===== src/rtl/dmem_initiator_if.sv =====
// Data-memory bus between the initiator and dcache: write strobe, word address,
// lane-replicated write data, big-endian byte enables, read word and write ack.
interface dmem_initiator_if;
   logic        memwrite;
   logic [31:0] dataadr;
   logic [31:0] writedata;
   logic [3:0]  byteen;
   logic [31:0] readdata;
   logic        dataack;

   modport master (
      output memwrite, dataadr, writedata, byteen,
      input  readdata, dataack
   );

   modport slave (
      input  memwrite, dataadr, writedata, byteen,
      output readdata, dataack
   );
endinterface


===== src/rtl/dmem_initiator.sv =====
// Data-memory initiator: one load/store at a time from the MEM stage, drives the
// dcache bus, returns aligned and extended load data. Big-endian byte lanes.
module dmem_initiator #(
   parameter int unsigned READ_WAIT = 1,
   parameter int unsigned TIMEOUT   = 15
) (
   input  logic        ph1,
   input  logic        reset_b,
   input  logic        req_valid,
   output logic        req_ready,
   input  logic        req_write,
   input  logic [1:0]  req_size,
   input  logic        req_signed,
   input  logic [31:0] req_addr,
   input  logic [31:0] req_wdata,
   output logic        resp_valid,
   output logic [31:0] resp_rdata,
   output logic [1:0]  resp_err,
   output logic        stall,
   dmem_initiator_if.master dbus
);

   typedef enum logic [1:0] {IDLE, READ, WRITE, DRAIN} state_e;
   typedef enum logic [1:0] {ERR_OK = 2'b00, ERR_ALIGN = 2'b01, ERR_TIMEOUT = 2'b10} err_e;

   localparam logic [7:0] READ_LAST  = 8'(READ_WAIT - 1);
   localparam logic [7:0] WRITE_LAST = 8'(TIMEOUT - 1);

   state_e      state_q, state_d;
   logic [7:0]  cnt_q, cnt_d;
   logic [1:0]  size_q, size_d;
   logic [1:0]  off_q, off_d;
   logic        signed_q, signed_d;
   logic        memwrite_q, memwrite_d;
   logic [31:0] dataadr_q, dataadr_d;
   logic [31:0] writedata_q, writedata_d;
   logic [3:0]  byteen_q, byteen_d;
   logic        resp_valid_q, resp_valid_d;
   logic [31:0] resp_rdata_q, resp_rdata_d;
   logic [1:0]  resp_err_q, resp_err_d;
   logic        req_illegal;

   function automatic logic [3:0] lane_en(input logic [1:0] size, input logic [1:0] off);
      logic [3:0] en;
      unique case (size)
         2'b00:   en = 4'b1000 >> off;
         2'b01:   en = off[1] ? 4'b0011 : 4'b1100;
         default: en = 4'b1111;
      endcase
      return en;
   endfunction

   function automatic logic [31:0] lane_rep(input logic [1:0] size, input logic [31:0] wdata);
      logic [31:0] rep;
      unique case (size)
         2'b00:   rep = {4{wdata[7:0]}};
         2'b01:   rep = {2{wdata[15:0]}};
         default: rep = wdata;
      endcase
      return rep;
   endfunction

   // Offset 0 is the most significant byte of the word.
   function automatic logic [31:0] load_extract(input logic [1:0] size, input logic [1:0] off,
                                                input logic sext, input logic [31:0] word);
      logic [7:0]  b;
      logic [15:0] h;
      logic [31:0] r;
      unique case (off)
         2'd0:    b = word[31:24];
         2'd1:    b = word[23:16];
         2'd2:    b = word[15:8];
         default: b = word[7:0];
      endcase
      h = off[1] ? word[15:0] : word[31:16];
      unique case (size)
         2'b00:   r = {{24{sext & b[7]}}, b};
         2'b01:   r = {{16{sext & h[15]}}, h};
         default: r = word;
      endcase
      return r;
   endfunction

   function automatic logic [7:0] sat_inc(input logic [7:0] v);
      return (v == 8'hFF) ? v : v + 8'd1;
   endfunction

   assign req_illegal = (req_size == 2'b11) ||
                        (req_size == 2'b01 && req_addr[0]) ||
                        (req_size == 2'b10 && req_addr[1:0] != 2'b00);

   always_comb begin
      // NOTE: every signal gets its hold/default value first so no path leaves one unassigned (no latches).
      state_d      = state_q;
      cnt_d        = cnt_q;
      size_d       = size_q;
      off_d        = off_q;
      signed_d     = signed_q;
      memwrite_d   = memwrite_q;
      dataadr_d    = dataadr_q;
      writedata_d  = writedata_q;
      byteen_d     = byteen_q;
      resp_valid_d = 1'b0;
      resp_rdata_d = resp_rdata_q;
      resp_err_d   = resp_err_q;

      unique case (state_q)
         IDLE: begin
            if (req_valid) begin
               size_d   = req_size;
               off_d    = req_addr[1:0];
               signed_d = req_signed;
               if (req_illegal) begin
                  resp_valid_d = 1'b1;
                  resp_rdata_d = '0;
                  resp_err_d   = ERR_ALIGN;
               end else begin
                  cnt_d     = '0;
                  dataadr_d = {req_addr[31:2], 2'b00};
                  if (req_write) begin
                     state_d     = WRITE;
                     memwrite_d  = 1'b1;
                     writedata_d = lane_rep(req_size, req_wdata);
                     byteen_d    = lane_en(req_size, req_addr[1:0]);
                  end else begin
                     state_d    = READ;
                     memwrite_d = 1'b0;
                     byteen_d   = '0;
                  end
               end
            end
         end
         READ: begin
            if (cnt_q == READ_LAST) begin
               state_d      = IDLE;
               resp_valid_d = 1'b1;
               resp_rdata_d = load_extract(size_q, off_q, signed_q, dbus.readdata);
               resp_err_d   = ERR_OK;
            end else begin
               cnt_d = sat_inc(cnt_q);
            end
         end
         WRITE: begin
            // An ack on the last counted cycle still wins over the timeout.
            if (dbus.dataack || cnt_q == WRITE_LAST) begin
               state_d      = DRAIN;
               memwrite_d   = 1'b0;
               byteen_d     = '0;
               resp_valid_d = 1'b1;
               resp_rdata_d = '0;
               resp_err_d   = dbus.dataack ? ERR_OK : ERR_TIMEOUT;
            end else begin
               cnt_d = sat_inc(cnt_q);
            end
         end
         DRAIN: begin
            memwrite_d = 1'b0;
            if (!dbus.dataack) state_d = IDLE;
         end
         default: state_d = IDLE;
      endcase
   end

   always_ff @(posedge ph1 or negedge reset_b) begin
      if (!reset_b) begin
         state_q      <= IDLE;
         cnt_q        <= '0;
         size_q       <= '0;
         off_q        <= '0;
         signed_q     <= 1'b0;
         memwrite_q   <= 1'b0;
         dataadr_q    <= '0;
         writedata_q  <= '0;
         byteen_q     <= '0;
         resp_valid_q <= 1'b0;
         resp_rdata_q <= '0;
         resp_err_q   <= '0;
      end else begin
         // NOTE: non-blocking so every flop samples the pre-edge value of its _d.
         state_q      <= state_d;
         cnt_q        <= cnt_d;
         size_q       <= size_d;
         off_q        <= off_d;
         signed_q     <= signed_d;
         memwrite_q   <= memwrite_d;
         dataadr_q    <= dataadr_d;
         writedata_q  <= writedata_d;
         byteen_q     <= byteen_d;
         resp_valid_q <= resp_valid_d;
         resp_rdata_q <= resp_rdata_d;
         resp_err_q   <= resp_err_d;
      end
   end

   assign req_ready      = (state_q == IDLE);
   assign stall          = (req_valid & ~req_ready) | (state_q != IDLE);
   assign resp_valid     = resp_valid_q;
   assign resp_rdata     = resp_rdata_q;
   assign resp_err       = resp_err_q;
   assign dbus.memwrite  = memwrite_q;
   assign dbus.dataadr   = dataadr_q;
   assign dbus.writedata = writedata_q;
   assign dbus.byteen    = byteen_q;

endmodule


===== src/flat_wrapper.sv =====
// flat-port wrapper written by rule: the top's interface ports become plain ports
module dmem_initiator_flat 
#(
   parameter int unsigned READ_WAIT = 1,
   parameter int unsigned TIMEOUT   = 15
)
  (ph1, reset_b, req_valid, req_ready, req_write, req_size, req_signed, req_addr, req_wdata, resp_valid, resp_rdata, resp_err, stall, dbus_memwrite, dbus_dataadr, dbus_writedata, dbus_byteen, dbus_readdata, dbus_dataack);
  dmem_initiator_if dbus_i ();
  input  logic ph1;
  input  logic reset_b;
  input  logic req_valid;
  output logic req_ready;
  input  logic req_write;
  input  logic [1:0] req_size;
  input  logic req_signed;
  input  logic [31:0] req_addr;
  input  logic [31:0] req_wdata;
  output logic resp_valid;
  output logic [31:0] resp_rdata;
  output logic [1:0] resp_err;
  output logic stall;
  output wire logic [$bits(dbus_i.memwrite)-1:0] dbus_memwrite;
  output wire logic [$bits(dbus_i.dataadr)-1:0] dbus_dataadr;
  output wire logic [$bits(dbus_i.writedata)-1:0] dbus_writedata;
  output wire logic [$bits(dbus_i.byteen)-1:0] dbus_byteen;
  input wire logic [$bits(dbus_i.readdata)-1:0] dbus_readdata;
  input wire logic [$bits(dbus_i.dataack)-1:0] dbus_dataack;
  assign dbus_memwrite = dbus_i.memwrite;
  assign dbus_dataadr = dbus_i.dataadr;
  assign dbus_writedata = dbus_i.writedata;
  assign dbus_byteen = dbus_i.byteen;
  assign dbus_i.readdata = dbus_readdata;
  assign dbus_i.dataack = dbus_dataack;
  dmem_initiator #(.READ_WAIT(READ_WAIT), .TIMEOUT(TIMEOUT)) u_core (.ph1(ph1), .reset_b(reset_b), .req_valid(req_valid), .req_ready(req_ready), .req_write(req_write), .req_size(req_size), .req_signed(req_signed), .req_addr(req_addr), .req_wdata(req_wdata), .resp_valid(resp_valid), .resp_rdata(resp_rdata), .resp_err(resp_err), .stall(stall), .dbus(dbus_i));
endmodule

===== config.mk =====
export PLATFORM = asap7
export DESIGN_NAME = dmem_initiator_flat
export DESIGN_NICKNAME = d
export VERILOG_FILES = /design/src/rtl/dmem_initiator_if.sv /design/src/rtl/dmem_initiator.sv /design/src/flat_wrapper.sv
export SDC_FILE = /design/constraint.sdc
export NUM_CORES = 1
export LEC_CHECK = 0
export BUFFER_PORTS_ARGS = -buffer_cell BUFx4_ASAP7_75t_R
export CORE_MARGIN = 2
export CORE_UTILIZATION = 59
export CORNER = BC
export CTS_BUF_LIST = BUFx8_ASAP7_75t_R
export CTS_CLUSTER_SIZE = 40
export DETAILED_ROUTE_END_ITERATION = 8
export MAX_ROUTING_LAYER = M5
export PLACE_DENSITY = 0.89
export SLEW_MARGIN = 25
export SYNTH_ARGS = -nofsm -noshare
export SYNTH_HDL_FRONTEND = slang
export SYNTH_SLANG_ARGS = --single-unit

===== constraint.sdc =====
# times in ps, capacitances in fF
create_clock -name ph1 -period 680 [get_ports ph1]
set_input_delay 102 -clock ph1 [delete_from_list [all_inputs] [get_ports ph1]]
set_output_delay 102 -clock ph1 [all_outputs]
set_load 1 [all_outputs]

==> results of run 1 <==
placed cells by master, fill, tap and decap left out, types with 17 or more instances in the layout:
cell / n
INVx1: 128
OA21x2: 45
OA211x2: 19
BUFx4: 207
BUFx8: 17
DFFASRHQNx1: 117
TIEHIx1: 117
AND3x1: 39
AND2x2: 32
NOR2x1: 43
NAND2x1: 34
OAI22x1: 27
AO21x1: 107
critical path: stages (launching register included):
cell	delay, ps
DFFASRHQNx1	70
AND3x1	58
OA21x2	45
NAND2x1	67
INVx1	57
OA21x2	26
cell families (layout without fill, tap and decap cells):
group | after synthesis | count (layout) | synth area share, %
and+or+nand+nor | 189 | 189 | 17.77
other | 2 | 119 | 0.08982
DFF | 117 | 117 | 45.54
xor gates and xnor gates | 2 | 2 | 0.3293
buffers and inverters | 182 | 372 | 10.25
AOI/OAI and AO/OA | 234 | 234 | 26.02
cell type report:
type,instances,area [µm²]
Clock buffer,17,2.974
Clock inverter,15,1.691
Fill cell,776,30.78
Inverter,128,5.599
Multi-Input combinational cell,425,42.97
Sequential cell,117,44.35
Tap cell,92,2.683
Tie cell,119,5.205
Timing Repair Buffer,212,22.03
power groups by stage:
stage / logic, mW / registers [mW] / clock network, mW
finish: 0.0653 / 0.193 / 0.243
global route: 0.0681 / 0.193 / 0.255
CTS: 0.0632 / 0.194 / 0.245
detailed placement: 0.0629 / 0.198 / 0
global placement: 0.0625 / 0.198 / 0
floorplan: 0.0328 / 0.198 / 0
routing by layer:
| metal | share of wire, % | global-route usage [%] |
|---|---|---|
| M6 | 0 | - |
| M7 | 0 | - |
| M5 | 10 | 6.497 |
| M2 | 33 | 22.36 |
| M4 | 12 | 4.118 |
| M3 | 44 | 18.94 |
worst paths after layout:
| path | startpoint | to | slack, ps | depth (start not counted) |
|---|---|---|---|---|
| max in group asynchronous | reset_b | u_core.dbus.writedata[5] | 549 | 3 |
| max | u_core.state_q[1] | u_core.dbus.writedata[10] | 323 | 5 |
| max reg2reg | u_core.state_q[1] | u_core.dbus.writedata[10] | 323 | 5 |
| min | u_core.resp_rdata[14] | u_core.resp_rdata[14] | 39 | 1 |
| min in group asynchronous | reset_b | u_core.cnt_q[1] | 53 | 1 |
| min reg2reg | u_core.resp_rdata[14] | u_core.resp_rdata[14] | 39 | 1 |
sequential cells by signal (all words and copies together) (netlist names):
register / count
u_core.dbus.writedata: 32
u_core.resp_rdata: 32
u_core.dbus.dataadr: 30
u_core.cnt_q: 8
u_core.dbus.byteen: 4
u_core.off_q: 2
u_core.resp_err: 2
u_core.size_q: 2
u_core.state_q: 2
u_core.dbus.memwrite: 1
u_core.resp_valid: 1
u_core.signed_q: 1
stage by stage:
stage	util [%]	instances	power (mW)	instance area (µm²)	setup WS, ps
2_1_floorplan	-	843	0.2306	102.5	427.9
3_3_place_gp	77.20	1091	0.2608	122.2	303.3
3_5_place_dp	77.20	1091	0.2612	122.2	298.4
4_1_cts	80.15	1123	0.5021	126.9	336.1
5_1_grt	80.55	1125	0.5162	127.5	318.8
6_report	80.55	1125	0.5019	127.5	323.2
==> flow_summary.yaml, run 1 <==
sta:
  rsz0062_at_grt: "false"
  setup-violations-final: 0
  tns_ps: 0
  period_share_pct: 52.47
  drv_slew: 0
  fin_crit_ps: 356.8
  hold_ws_ps: 38.96
  fin_skew_ps: 3.050
  worst_pin_slew_ps: 174.8
  maxSlewHeadroom_pct: 45.38
  fmax_mhz: 2803
  finalHoldViolCount: 0
worst_setup_path:
  path_class: "flip-flop to flip-flop"
  start_kind: "flip-flop"
  crit_path_end_kind: "flip-flop"
  worstPathRequired_ps: 714
  cp_max_fo: 33
  worst_ep_arrival_time_ps: 390
synthesis:
  synthesis.instances: 726
  synth_flop_cell: "DFFASRHQNx1"
  ys_types: 39
  yosys-top-cells-area: "DFFASRHQNx1 46%, AO21x1 9.6%, INVx1 5.7%"
  yosys.cell_count.top_type: "INVx1"
  ys_ff_latch: 117
  synthArstFlopShare_pct: 100.0
  synth_top_area_share_pct: 45.54
  avgSynthCellArea_um2: 0.1342
  ys_seq_area_share_pct: 45.54
  syn-cell-area_um2: 97.39
  yosysWarnings: 1
  yosysTopAreaCell: "DFFASRHQNx1"
  netlist_top_cells_count: "128 x INVx1, 117 x DFFASRHQNx1, 107 x AO21x1"
layout:
  finalNetCount: 1124
  layout-drive-gt1-share_pct: 35.14
  diodes: 0
  area_growth_pct: 30.91
power_and_ir_drop:
  peakVddDrop_mv: 1.524
  power_frac_comb_pct: 13.0
  internal-power_uw: 353.0
  power_leakage_nw: 85.22
  p_seq_share_pct: 38.5
  switching_share_pct: 29.65
  power_switching_uw: 148.8
  p_clk_share_pct: 48.5
  p_per_area_nw_per_um2: 3937
floorplanning:
  fp.dieW_um: 16.85
  initial_core_util_pct: 61.53
  placementRows: 46
  core-area_um2: 158.3
  dieHeight_um: 16.85
  die_area_um2: 283.9
  num_io_pins: 210
drt:
  firstDrtPassIters: 4
  viasPerCell: 7.003
  m2Wirelength_um: 824
  antenna_left: 0
  m3_length_um: 1104
  vias: 7878
  wl_um: 2484
  drt_iter0_drc: 240
  wl_m4_um: 304
  drc: 0
  routedWlPerCell_um: 2.208
place:
  hpwl_um: 1882
  place_congestion: 0.6314
  place.port_buffers: 207
grt:
  grt_pass1_vias: 7176
  grtUsageTotal_pct: 13.63
  gr-total-overflow: 0
  grt_max_degree: 118
  grt_pass1_wl_um: 3788
clocking:
  cts_tree: "done"
  clockBufferDepth: 2
  cts_max_level: 4
  numCtsBuffers: 17
  holdBufCountCts: 0
  cts_resized: 0
  cts.clk_slew.worst_paths_ps: 12
  clk_latency_ps: 48
  cts.sinks: 117
  cts_setup_buffers: 0
  root_buffer: "BUFx8"
job:
  maxCapViolCount: 0
hold_path:
  hold_class: "flip-flop to flip-flop"
status:
  status: "completed"
Power figures use the tool's default switching activity.
==> inputs of run 2 (changes only) <==
--- a/config.mk
+++ b/config.mk
@@ -7,13 +7,13 @@
 export LEC_CHECK = 0
 export BUFFER_PORTS_ARGS = -buffer_cell BUFx4_ASAP7_75t_R
 export CORE_MARGIN = 2
-export CORE_UTILIZATION = 59
+export CORE_UTILIZATION = 55
 export CORNER = BC
 export CTS_BUF_LIST = BUFx8_ASAP7_75t_R
 export CTS_CLUSTER_SIZE = 40
 export DETAILED_ROUTE_END_ITERATION = 8
 export MAX_ROUTING_LAYER = M5
-export PLACE_DENSITY = 0.89
+export PLACE_DENSITY = 0.84
 export SLEW_MARGIN = 25
 export SYNTH_ARGS = -nofsm -noshare
 export SYNTH_HDL_FRONTEND = slang
==> constraint.sdc (replaced) <==
# times in ps, capacitances in fF
create_clock -name ph1 -period 330 [get_ports ph1]
set_input_delay 49.5 -clock ph1 [delete_from_list [all_inputs] [get_ports ph1]]
set_output_delay 49.5 -clock ph1 [all_outputs]
set_load 1 [all_outputs]
==> run 2 against run 1 <==
Combinational power up 100%. Sequential power up 110%. Global-route usage down 0.82 points. Non-clock buffer count up 8. Design area up 0.10%. First-iteration DRC count down 2.9%. Maximum frequency up 30%. Clock-buffer cell count up 4.
==> flow_summary.yaml, run 2 (same netlist as run 1, synthesis figures left out) <==
sta:
  setup-violations-final: 0
  worst_slack_ps: 54.63
  fin_crit_ps: 275.4
  period_share_pct: 83.45
  fmax_mhz: 3631
  rsz0062_at_grt: "false"
  fin_skew_ps: 2.783
  finalHoldViolCount: 0
  drv_slew: 0
  maxSlewHeadroom_pct: 31.20
  tns_ps: 0
  worst_pin_slew_ps: 220.2
worst_setup_path:
  timing.rr.end: "u_core.dbus.writedata[14]"
  start_kind: "flip-flop"
  worstPathRequired_ps: 362
  worstRegToRegCells: 7
  r2r-start: "u_core.state_q[1]"
  rrSetupSlack_ps: 55
  worst_ep_arrival_time_ps: 307
  cp_max_fo: 33
  path_class: "flip-flop to flip-flop"
  crit_path_end_kind: "flip-flop"
power_and_ir_drop:
  power_leakage_nw: 86.06
  peakVddDrop_mv: 3.085
  power_frac_comb_pct: 12.7
  power_switching_uw: 275.3
  switching_share_pct: 26.43
  p_seq_share_pct: 38.4
  p_per_area_nw_per_um2: 8162
  p_clk_share_pct: 48.9
  internal-power_uw: 766.3
place:
  dpl_worst_slack_ps: 63.27
  hpwl_um: 1907
  placed_area_um2: 123.3
  place.port_buffers: 207
  place_congestion: 0.6181
status:
  status: "completed"
grt:
  grtUsageTotal_pct: 12.81
  grt_pass1_wl_um: 3793
  grt_max_degree: 81
  gr-total-overflow: 0
  grt_pass1_vias: 7148
clocking:
  numCtsBuffers: 17
  cts_tree: "done"
  clk_latency_ps: 47
  cts.clk_slew.worst_paths_ps: 11
  clockBufferDepth: 2
  cts_setup_buffers: 0
  cts_max_level: 4
  holdBufCountCts: 0
  cts_resized: 0
  cts.sinks: 117
  root_buffer: "BUFx8"
floorplanning:
  num_io_pins: 210
  fp.dieW_um: 17.31
  dieHeight_um: 17.31
  core-area_um2: 171.5
  initial_core_util_pct: 56.80
  placementRows: 48
  die_area_um2: 299.5
hold_path:
  min_from: "req_addr[7]"
  holdPathEnd: "u_core.dbus.dataadr[7]"
  hold_depth: 2
  hold_class: "primary input to flip-flop"
layout:
  postLayoutCellArea_um2: 127.6
  area_growth_pct: 31.05
  layout-drive-gt1-share_pct: 35.42
  finalNetCount: 1132
  layout_commonest_cell: "BUFx4"
  diodes: 0
  final_cell_mix: "207 x BUFx4, 129 x INVx1, 117 x DFFASRHQNx1, 117 x TIEHIx1, 107 x AO21x1"
drt:
  wl_um: 2450
  viasPerCell: 6.822
  antenna_left: 0
  drc: 0
  firstDrtPassIters: 4
  vias: 7743
  drt_iter0_drc: 233
  routedWlPerCell_um: 2.159
job:
  maxCapViolCount: 0
[run 2: changes by cell type in the layout (fill, tap and decap cells not counted), sizes merged]
| cell | change |
|---|---|
| INV | -4 |
| BUF | +12 |
| CKINVDC | -2 |
[run 2: stage by stage]
| step | hold WS, ps | power (mW) | cells | util (%) |
|---|---|---|---|---|
| final | 20.60 | 1.042 | 1135 | 74.44 |
| after global routing | 17.95 | 1.071 | 1135 | 74.44 |
| after CTS | 19.05 | 1.046 | 1135 | 74.44 |
| after detailed placement | 38.52 | 0.5392 | 1105 | 71.91 |
| after global placement | 38.11 | 0.5385 | 1105 | 71.91 |
| after floorplan | 32.60 | 0.4751 | 843 | - |
[run 2: worst max-delay path by stage]
stage | startpoint | end | slack (ps)
floorplan | u_core.cnt_q[5] | u_core.cnt_q[6] | 107
global placement | u_core.state_q[1] | u_core.dbus.writedata[15] | 67
detailed placement | u_core.state_q[1] | u_core.dbus.writedata[14] | 63
CTS | u_core.state_q[1] | u_core.dbus.writedata[14] | 60
global route | u_core.state_q[1] | u_core.dbus.writedata[14] | 46
finish | u_core.state_q[1] | u_core.dbus.writedata[14] | 55
[run 2: routing by layer]
layer / vias up / track usage [%] / wire, µm
M7: - / - / 0
M6: 0 / - / 0
M5: 0 / 5.307 / 203
M4: 158 / 3.650 / 292
M3: 615 / 18.25 / 1126
M2: 4067 / 21.41 / 828
M1: 2903 / - / -
[run 2: area by class of cell]
class / instances / area [µm²]
Clock buffer: 21 / 3.674
Clock inverter: 9 / 0.6561
Fill cell: 927 / 43.83
Inverter: 128 / 5.599
Multi-Input combinational cell: 425 / 42.97
Sequential cell: 117 / 44.35
Tap cell: 96 / 2.799
Tie cell: 119 / 5.205
Timing Repair Buffer: 220 / 22.38
[run 2: critical path: stages (launching register included)]
cell and delay, ps:
DFFASRHQNx1 70, AND3x1 27, BUFx3 23, OA21x2 31, NAND2x1 9, BUFx3 31
INVx1 37, OA21x2 24
[run 2: power groups by stage]
stage               Sequential, mW  Combinational, mW  Clock [mW]
global placement             0.408              0.131           0
floorplan                    0.407             0.0676           0
global route                 0.399              0.138       0.533
CTS                          0.399              0.132       0.515
detailed placement           0.408              0.131           0
finish                       0.400              0.132       0.510
